**src/rtl/hi_lo_muldiv.sv**
```systemverilog
// Multi-cycle signed multiply/divide unit owning the HI/LO registers.
// Radix-2 Booth multiply and restoring divide, 32 iterations each.
module hi_lo_muldiv (
  input  logic        clk,
  input  logic        reset,
  input  logic        start_mult,
  input  logic        start_div,
  input  logic [31:0] A,
  input  logic [31:0] B,
  output logic        busy,
  output logic        done,
  output logic        div_zero,
  output logic [31:0] HI_out,
  output logic [31:0] LO_out
);

  typedef enum logic [1:0] {IDLE, MULT, DIV, DONE} state_t;

  state_t      state_q, state_d;
  logic [5:0]  count_q, count_d;
  logic [31:0] accHi_q, accHi_d;
  logic [31:0] accLo_q, accLo_d;
  logic        accQm1_q, accQm1_d;
  logic [31:0] operand_q, operand_d;
  logic        negQuot_q, negQuot_d;
  logic        negRem_q, negRem_d;
  logic        divZero_q, divZero_d;
  logic [31:0] hi_q, hi_d;
  logic [31:0] lo_q, lo_d;

  logic        lastIter;
  logic [31:0] absA, absB;
  logic [32:0] boothHi, boothOp, boothSum;
  logic [31:0] multHi, multLo;
  logic        multQm1;
  logic [32:0] divShifted, divTrial;
  logic        divFits;
  logic [31:0] divRem, divQuot;
  logic [31:0] remSigned, quotSigned;

  assign lastIter = (count_q == 6'd31);
  assign absA     = A[31] ? -A : A;
  assign absB     = B[31] ? -B : B;

  // Booth step: 33-bit sign-extended add/sub keeps 0x80000000 operands exact.
  always_comb begin
    boothHi = {accHi_q[31], accHi_q};
    boothOp = {operand_q[31], operand_q};
    case ({accLo_q[0], accQm1_q})
      2'b01:   boothSum = boothHi + boothOp;
      2'b10:   boothSum = boothHi - boothOp;
      default: boothSum = boothHi;
    endcase
    multHi  = boothSum[32:1];
    multLo  = {boothSum[0], accLo_q[31:1]};
    multQm1 = accLo_q[0];
  end

  // Restoring step: accHi holds the partial remainder, accLo shifts the
  // dividend out and the quotient bits in.
  always_comb begin
    divShifted = {accHi_q, accLo_q[31]};
    divTrial   = divShifted - {1'b0, operand_q};
    divFits    = ~divTrial[32];
    divRem     = divFits ? divTrial[31:0] : divShifted[31:0];
    divQuot    = {accLo_q[30:0], divFits};
    quotSigned = negQuot_q ? -divQuot : divQuot;
    remSigned  = negRem_q ? -divRem : divRem;
  end

  always_ff @(posedge clk or negedge reset) begin
    if (!reset) begin
      state_q <= IDLE;
    end else begin
      state_q <= state_d;
    end
  end

  always_comb begin
    state_d = state_q;
    case (state_q)
      IDLE: begin
        if (start_mult) begin
          state_d = MULT;
        end else if (start_div) begin
          state_d = (B == 32'd0) ? DONE : DIV;
        end
      end
      MULT:    if (lastIter) state_d = DONE;
      DIV:     if (lastIter) state_d = DONE;
      DONE:    state_d = IDLE;
      default: state_d = IDLE;
    endcase
  end

  always_comb begin
    busy     = (state_q == MULT) || (state_q == DIV);
    done     = (state_q == DONE);
    div_zero = (state_q == DONE) && divZero_q;
    HI_out   = hi_q;
    LO_out   = lo_q;
  end

  // Operands are captured only in IDLE; HI/LO load only on the final iteration.
  always_comb begin
    count_d   = count_q;
    accHi_d   = accHi_q;
    accLo_d   = accLo_q;
    accQm1_d  = accQm1_q;
    operand_d = operand_q;
    negQuot_d = negQuot_q;
    negRem_d  = negRem_q;
    divZero_d = divZero_q;
    hi_d      = hi_q;
    lo_d      = lo_q;
    case (state_q)
      IDLE: begin
        if (start_mult) begin
          count_d   = 6'd0;
          accHi_d   = 32'd0;
          accLo_d   = B;
          accQm1_d  = 1'b0;
          operand_d = A;
          divZero_d = 1'b0;
        end else if (start_div) begin
          count_d   = 6'd0;
          divZero_d = (B == 32'd0);
          if (B != 32'd0) begin
            accHi_d   = 32'd0;
            accLo_d   = absA;
            accQm1_d  = 1'b0;
            operand_d = absB;
            negQuot_d = A[31] ^ B[31];
            negRem_d  = A[31];
          end
        end
      end
      MULT: begin
        count_d  = count_q + 6'd1;
        accHi_d  = multHi;
        accLo_d  = multLo;
        accQm1_d = multQm1;
        if (lastIter) begin
          hi_d = multHi;
          lo_d = multLo;
        end
      end
      DIV: begin
        count_d = count_q + 6'd1;
        accHi_d = divRem;
        accLo_d = divQuot;
        if (lastIter) begin
          hi_d = remSigned;
          lo_d = quotSigned;
        end
      end
      default: ;
    endcase
  end

  always_ff @(posedge clk or negedge reset) begin
    if (!reset) begin
      count_q   <= 6'd0;
      accHi_q   <= 32'd0;
      accLo_q   <= 32'd0;
      accQm1_q  <= 1'b0;
      operand_q <= 32'd0;
      negQuot_q <= 1'b0;
      negRem_q  <= 1'b0;
      divZero_q <= 1'b0;
      hi_q      <= 32'd0;
      lo_q      <= 32'd0;
    end else begin
      count_q   <= count_d;
      accHi_q   <= accHi_d;
      accLo_q   <= accLo_d;
      accQm1_q  <= accQm1_d;
      operand_q <= operand_d;
      negQuot_q <= negQuot_d;
      negRem_q  <= negRem_d;
      divZero_q <= divZero_d;
      hi_q      <= hi_d;
      lo_q      <= lo_d;
    end
  end

endmodule
```
**config.mk**
```make
export PLATFORM = ihp-sg13g2
export DESIGN_NAME = hi_lo_muldiv
export DESIGN_NICKNAME = d
export VERILOG_FILES = /design/src/rtl/hi_lo_muldiv.sv
export SDC_FILE = /design/constraint.sdc
export NUM_CORES = 1
export LEC_CHECK = 0
export ABC_AREA = 1
export BUFFER_PORTS_ARGS = -buffer_cell sg13g2_buf_2
export CAP_MARGIN = 20
export CORE_ASPECT_RATIO = 0.75
export CORE_UTILIZATION = 45
export CTS_CLUSTER_DIAMETER = 30
export DETAILED_ROUTE_END_ITERATION = 16
export PLACE_DENSITY_LB_ADDON = 0.2
export SLEW_MARGIN = 10
export SYNTH_ARGS = -nofsm -noshare
export SYNTH_HDL_FRONTEND = slang
export SYNTH_SLANG_ARGS = --single-unit
```
**constraint.sdc**
```tcl
create_clock -name clk -period 6.5 [get_ports clk]
set_clock_uncertainty 0.2 [all_clocks]
set_input_delay 0.65 -clock clk [delete_from_list [all_inputs] [get_ports clk]]
set_output_delay 0.65 -clock clk [all_outputs]
set_load 0.005 [all_outputs]
```
== Yosys cells after proc, flatten, opt, wreduce, memory -nomap -nowiden ==
Index checks and enable logic that the tools add are counted.
Storage, ports and cells
  register bits after elaboration: 172
  bits in latches: 0
  memory bits (writable): 0
  bits in read-only memories: 0
  input bits: 68
  output and inout bits: 67
  word-level logic and storage cells: 90
  memories: 0
Cells by class
  add/subtract/negate cells: 8
  multiply operators: 0
  div/mod/pow operators: 0
  $lt $le $gt $ge: 0
  equality and inequality tests: 11
  shift operators: 0
  multiplexer cells: 37
  bitwise logic cells: 3
  reductions and logical operators: 20
Operators by type and width (number)
  two-way mux 32 bit: 18
  case mux 32 bit (3 select lines): 2
  negation 32 bit: 4
  case mux 32 bit (2 select lines): 2
  case mux 33 bit (2 select lines): 1
  adder 32 x 32 -> 33 bit: 1
  subtractor 32 x 32 -> 33 bit: 1
  subtractor 33 x 32 -> 33 bit: 1
  logical NOT 32 bit: 1
  nonzero test 32 bit: 1
  two-way mux 6 bit: 2
  case mux 6 bit (2 select lines): 1
  AND reduction 3 bit: 4
  nonzero test 2 bit: 5
  adder 6 x 1 -> 6 bit, second input constant: 1
  equality test 2 bit, second input constant: 3
  equality test 6 x 5 -> 1 bit, second input constant: 1
  two-way mux 1 bit: 6
  two-way mux 2 bit: 3
  inequality test 3 bit, second input constant: 2
  case mux 2 bit (3 select lines): 1
  AND reduction 2 bit: 3
  equality test 2 x 1 -> 1 bit, second input constant: 2
  inequality test 2 bit, second input constant: 2
  other kinds (10): 11

== Logic depth before layout (Yosys ltp) ==
Gate-level depths: netlist of the first run.
  depth in word-level cells: 6
  depth in mapped cells: 51
  depth with buffers taken out: 49

== Least setup slack after synthesis of the first run ==
No wires, ideal clock.
  path kind: input to register
  start: input B[2]
  end: register accLo_q[16]
  library setup time: 0.129 ns
  arrival time: 3.566 ns
  required time: 6.171 ns
  slack: 2.606 ns
  stages: 37
  buffers on the path: 3
  cells stage by stage: inv_1 -> nand3_1 -> nand2b_1 -> nor3_1 -> nand3_1 -> nand2b_1 -> nor2_1 -> inv_1 -> nor3_1 -> nand2_1 -> nor2_1 -> inv_1 -> nor2_1 -> inv_1 -> nor3_1 -> nand2_1 -> nor2_1 -> inv_1 -> nor2_1 -> inv_1 -> nor3_2 -> nand3_1 -> nand2b_1 -> nor2_1 -> inv_1 -> nor2_1 -> inv_1 -> nor3_2 -> nand3_1 -> inv_1 -> nand2_1 -> nand2_1 -> buf_1 -> buf_2 -> buf_2 -> nand2_1 -> o21ai_1
RTL lines
  from (decl): line 9  | input logic [31:0] B,
  to (signal assigned): line 176  | accLo_q <= accLo_d;
  to (decl): line 22  | logic [31:0] accLo_q, accLo_d;

== Worst setup path in the final report of the first run ==
  start: register operand_q[0]
  end: register hi_q[30], in the netlist HI_out[30]
On the way
  cells in the longest elaborated chain, start to end: 6
  elaborated cells on any way between the ends: 10
  those cells by class: add/sub (4); mux (6)
Ends and longest elaborated chain
  from (decl): line 24  | logic [31:0] operand_q, operand_d;
  from (signal assigned): line 178  | operand_q <= operand_d;
  subtractor 33 x 32 -> 33 bit: line 63  | divTrial = divShifted - {1'b0, operand_q};
  two-way mux 32 bit: line 65  | divRem = divFits ? divTrial[31:0] : divShifted[31:0];
  negation 32 bit: line 68  | remSigned = negRem_q ? -divRem : divRem;
  two-way mux 32 bit: line 68
  two-way mux 32 bit: line 152  | if (lastIter) begin
  case mux 32 bit (2 select lines) *: line 116  | case (state_q)
  to (signal assigned): line 182  | hi_q <= hi_d;
  to (decl): line 28  | logic [31:0] hi_q, hi_d;
Every way passes the cells marked *; elsewhere a longest branch is shown, timed or not. The select of a mux whose other input is x is not followed.
A chain may end at the register's enable or synchronous reset.

==> results of run 1 <==
[cell families after synthesis]
kind of cell | synth area share (%)
AO/OA/AOI/OAI | 20.3
XOR/XNOR | 5.61
buffers and inverters | 11.9
flip-flops | 30.1
multiplexers | 0.130
AND/OR/NAND/NOR | 32.0
[metal layers]
metal / wire, um / part of all wire (%) / GRT usage [%] / vias to the layer above
Metal1: - / - / - / 8383
Metal2: 33700 / 47 / 25.6 / 7632
Metal3: 35600 / 49 / 20.7 / 527
Metal4: 3100 / 4.3 / 0.180 / 11
Metal5: 70 / 0.097 / 0 / -
[cell type report]
class | instances | share of cell area [%]
Multi-Input combinational cell | 1809 | 52.3
Clock inverter | 12 | 0.211
Clock buffer | 49 | 7.17
Inverter | 292 | 5.31
Sequential cell | 172 | 27.2
Timing Repair Buffer | 303 | 7.88
[worst max-delay path: cells and delay by family (launching register included)]
family / cells / cell delay (ns)
AND/OR/NAND/NOR: 40 / 3.89
AO/OA/AOI/OAI: 2 / 0.30
buffers and inverters: 2 / 0.26
flip-flops: 1 / 0.24
[report_power, final]
group / total (W) / internal (W) / switching (W)
Sequential: 0.00218 / 0.00193 / 0.000251
Clock: 0.00154 / 0.00110 / 0.000438
Combinational: 0.00417 / 0.00143 / 0.00274
[state kept, by name, summed over array words and instances (netlist names)]
signal / count
HI_out: 32
LO_out: 32
accHi_q: 32
accLo_q: 32
operand_q: 32
count_q: 6
state_q: 2
accQm1_q: 1
divZero_q: 1
negQuot_q: 1
negRem_q: 1
[through the flow]
| stage | area, um2 | hold WS (ns) | power, W | cells |
|---|---|---|---|---|
| after global routing | 31000 | 0.0995 | 0.00844 | 2637 |
| after CTS | 31000 | 0.0868 | 0.00782 | 2637 |
| after detailed placement | 28700 | 0.0801 | 0.00626 | 2576 |
| after global placement | 28700 | 0.0760 | 0.00619 | 2576 |
| after floorplan | 28000 | 0.0646 | 0.00529 | 2455 |
| final | 31000 | 0.0840 | 0.00788 | 2637 |
[layout by cell type (no fill, tap or decap), types with 25 or more instances in the layout]
master and n:
buf_1 169, buf_16 49, o21ai_1 236, a22oi_1 26
nand2_1 365, nand3_1 140, a221oi_1 25, dfrbpq_1 172
nor2b_1 47, nor2_1 365, buf_2 134, inv_1 281
nand2_2 32, a21oi_1 288, nor3_1 25, xnor2_1 90
nand2b_1 57
[worst max path at each step]
stage	to	slack (ns)	start
CTS	HI_out[30]	1.61	accLo_q[31]
detailed placement	accLo_q[22]	1.44	B[0]
floorplan	accLo_q[16]	2.61	B[2]
global route	HI_out[31]	1.04	operand_q[0]
global placement	accLo_q[23]	1.63	B[0]
finish	HI_out[30]	1.47	operand_q[0]
==> results.py, run 1 <==
metrics = {
    "outcome": {
        "status": "complete, but fails checks",
        "violations": "fanout limit",
    },
    "worst_setup_path": {
        "timing.rr.end": "HI_out[30]",
        "cp.required_ns": 6.48,
        "end_kind": "register",
        "reg2reg_setup_slack_ns": 1.47,
        "cpMaxStageDelayCell": "nand3_1",
        "crit_arrival_ns": 5.01,
        "r2r_cells": 44,
        "critPathMaxStageDelay_ns": 0.30,
        "crit_path_start_kind": "register",
        "crit_fanout": 8,
        "cpMostUsedCell": "nand2_2",
        "crit_type": "reg -> reg",
        "timing.rr.start": "operand_q[0]",
    },
    "routing": {
        "avgRoutedWirePerCell_um": 27.5,
        "vias_per_cell": 6.28,
        "drtIter0Drc": 1048,
        "wl_mm": 72.4,
        "drc_errors": 0,
        "dr_total_vias": 16553,
        "postRouteAntennaNets": 0,
        "dr.pass1.iters": 5,
    },
    "yosys": {
        "yosysTopAreaCellShare_pct": 30.1,
        "synthFlopType": "dfrbpq_1",
        "synth_nets": 2523,
        "synth_area_leader_cell": "dfrbpq_1",
        "ys_types": 32,
        "yosysSeqAreaShare_pct": 30.1,
        "yosys_warnings": 1,
        "syn_inst": 2455,
        "ys_top_cells_by_count": "nand2_1, nor2_1, a21oi_1",
        "syn_area_mm2": 0.0280,
        "synth_area_leaders": "dfrbpq_1, nand2_1, nor2_1, a21oi_1, o21ai_1",
        "ys_seq_elements": 172,
        "synth.avg_cell_area_um2": 11.4,
    },
    "cells_and_area": {
        "multi_input_area_mm2": 0.0162,
        "area_growth_pct": 10.9,
        "final_util_pct": 50.9,
        "drive_gt1_share_pct": 9.86,
        "insertedDiodeCount": 0,
        "nFillCells": 3769,
        "layout.nets": 2695,
        "final-seq-area_mm2": 0.00843,
    },
    "grt": {
        "grt_max_degree": 17,
        "grt_pass1_wl_mm": 110,
        "grt_overflow_total": 0,
        "antenna_found_initial": 0,
        "grt_pass1_vias": 16551,
        "grt_use_total_pct": 11.5,
    },
    "hold_path": {
        "hold_path.class": "reg -> reg",
        "worstHoldEndpoint": "LO_out[24]",
        "min_from": "LO_out[24]",
        "hold_depth": 2,
    },
    "place": {
        "io_buffers": 134,
        "globalplace.congestion": 0.541,
        "preCtsSetupSlack_ns": 1.44,
        "post-dp-hpwl_mm": 59.1,
    },
    "clocking": {
        "numCtsBuffers": 49,
        "clk_pin_slew_worst_paths_ns": 0.02,
        "clk_latency_ns": 0.30,
        "postCtsHoldBufs": 0,
        "cts_setup_buffers": 0,
        "cts_num_sinks": 172,
        "cts_max_path_buffers": 3,
        "ctsResizeCount": 0,
        "cts.htree.levels": 5,
        "cts_root_buffer": "buf_16",
        "cts_tree": "done",
    },
    "floorplanning": {
        "io-pin-count": 135,
        "die_h_um": 251,
        "core_mm2": 0.0609,
        "fp-row-count": 56,
        "die_area_mm2": 0.0810,
        "die_w_um": 323,
        "taps": 0,
        "start_util_pct": 45.9,
    },
    "sta": {
        "fin_crit_ns": 5.03,
        "finalSetupViolCount": 0,
        "drv_fanout": 1,
        "hold_viol": 0,
        "fin_crit_sh_pct": 77.4,
        "fin_setup_tns_ns": 0,
        "tightest_slew_ns": 0.625,
        "rsz0062_at_grt": "no",
        "fmax_mhz": 199,
        "drv_slew": 0,
        "fin_ws_ns": 1.47,
        "slew_headroom_pct": 75.1,
    },
    "power": {
        "power_density_mw_per_mm2": 254,
        "p_leak_nw": 2000,
        "ir_drop_v": 0.00748,
    },
    "job": {
        "maxCapViolations": 0,
    },
}
No activity file was read; power rests on OpenSTA's default activity.
==> run 2: changes to the inputs <==
Clock period 6.5 ns to 5.2 ns, I/O delays scaled along.
==> results.py, run 2 (synthesized netlist as in run 1, its figures left out) <==
metrics = {
    "worst_setup_path": {
        "crit_fanout": 6,
        "crit_path_start_kind": "register",
        "critPathMaxStageDelay_ns": 0.26,
        "end_kind": "register",
        "cp.required_ns": 5.18,
        "cpMaxStageDelayCell": "nand3_1",
        "cpMostUsedCell": "nand2_2",
        "crit_type": "reg -> reg",
        "crit_arrival_ns": 4.82,
    },
    "sta": {
        "fmax_mhz": 206,
        "drv_fanout": 1,
        "rsz0062_at_grt": "no",
        "drv_slew": 0,
        "finalSetupViolCount": 0,
        "fin_crit_sh_pct": 93.2,
        "slew_headroom_pct": 74.9,
        "hold_viol": 0,
        "fin_crit_ns": 4.85,
        "holdWs_ns": 0.0874,
        "fin_setup_tns_ns": 0,
        "tightest_slew_ns": 0.628,
    },
    "power": {
        "p_int_w": 0.00558,
        "p_sw_share_pct": 43.6,
        "clock_power_share_pct": 19.5,
        "switchingPower_w": 0.00432,
        "fin_total_pwr_w": 0.00990,
        "pwr-share-comb_pct": 53.0,
        "p_seq_share_pct": 27.4,
        "power_density_mw_per_mm2": 318,
        "p_leak_nw": 2000,
        "ir_drop_v": 0.0182,
    },
    "cells_and_area": {
        "layout.nets": 2708,
        "drive_gt1_share_pct": 10.0,
        "most-common-layout-cells": "nand2_1, nor2_1, a21oi_1",
        "nFillCells": 3730,
        "design_area_mm2": 0.0311,
        "final_common_cell": "nand2_1",
        "final-seq-area_mm2": 0.00843,
        "fin_cells": 2650,
        "insertedDiodeCount": 0,
        "area_growth_pct": 11.3,
        "multi_input_area_mm2": 0.0162,
    },
    "routing": {
        "wl_mm": 73.3,
        "drc_errors": 0,
        "dr.pass1.iters": 5,
        "dr_total_vias": 16795,
        "vias_per_cell": 6.34,
        "avgRoutedWirePerCell_um": 27.7,
        "postRouteAntennaNets": 0,
        "drtIter0Drc": 1034,
    },
    "clocking": {
        "cts_num_sinks": 172,
        "numCtsBuffers": 49,
        "cts_tree": "done",
        "clk_latency_ns": 0.30,
        "postCtsHoldBufs": 0,
        "clk_pin_slew_worst_paths_ns": 0.02,
        "cts_root_buffer": "buf_16",
        "cts.htree.levels": 5,
        "cts_max_path_buffers": 3,
    },
    "floorplanning": {
        "io-pin-count": 135,
        "start_util_pct": 45.9,
        "die_h_um": 251,
        "die_w_um": 323,
        "taps": 0,
        "die_area_mm2": 0.0810,
        "core_mm2": 0.0609,
        "fp-row-count": 56,
    },
    "grt": {
        "grt_use_total_pct": 11.8,
        "grtUsagemetal3_pct": 21.4,
        "grt_max_degree": 17,
        "grt_pass1_vias": 16806,
        "grt_pass1_wl_mm": 112,
        "antenna_found_initial": 0,
        "use_metal4_pct": 0.371,
        "metal2_usage_pct": 25.7,
        "grt_overflow_total": 0,
        "top_usage_layer": "Metal2",
    },
    "place": {
        "globalplace.congestion": 0.551,
        "post-dp-hpwl_mm": 59.6,
        "placedCellCount": 2585,
        "dpl_cell_area_mm2": 0.0288,
        "io_buffers": 134,
    },
    "job": {
        "maxCapViolations": 0,
    },
    "outcome": {
        "status": "complete, but fails checks",
        "violations": "fanout limit",
    },
    "hold_path": {
        "hold_path.class": "reg -> reg",
    },
}
-- run 2: power by group through the flow --
stage | combinational (W) | sequential (W) | clock, W
after CTS | 0.00515 | 0.00271 | 0.00193
after floorplan | 0.00410 | 0.00251 | 0
after detailed placement | 0.00511 | 0.00272 | 0
after global placement | 0.00504 | 0.00272 | 0
after global routing | 0.00585 | 0.00275 | 0.00200
final | 0.00525 | 0.00272 | 0.00193
-- run 2: per-stage QoR --
stage	util (%)	setup slack [ns]
finish	51.1	0.354
detailed placement	47.3	0.508
global placement	47.3	0.597
floorplan	-	1.36
CTS	51.1	0.424
global route	51.1	0.0358
-- run 2: worst paths after layout --
kind	endpoint	slack (ns)	start	depth (start not counted)
min in group asynchronous	LO_out[7]	0.29	reset	1
max	HI_out[30]	0.35	operand_q[0]	43
max in group asynchronous	HI_out[19]	3.19	reset	6
max reg2reg	HI_out[30]	0.35	operand_q[0]	43
min	HI_out[27]	0.09	HI_out[27]	2
min reg2reg	HI_out[27]	0.09	HI_out[27]	2
-- run 2: what timing repair did --
action | in CTS | in global routing
endpoints found under the setup margin | 0 | 3
setup buffers | 0 | 4
gates resized for setup | 0 | 1
-- run 2: worst max-delay path, delay by kind of cell (launching register included) --
kind	cells	cell delay [ns]
and+or+nand+nor	38	3.62
buffers and inverters	3	0.35
AOI/OAI and AO/OA	2	0.33
DFF	1	0.24
-- run 2: routing by layer --
metal	vias up	routed length (um)
Metal3	516	36200
Metal2	7852	33900
Metal5	-	110
Metal4	14	2990
Metal1	8413	-
-- run 2: layout make-up --
class / count / share of cell area (%)
multi-input cells: 1809 / 52.1
clock buffers: 49 / 7.14
inverters: 292 / 5.29
clock inverters: 12 / 0.210
flip-flops and latches: 172 / 27.1
repair buffers: 316 / 8.21
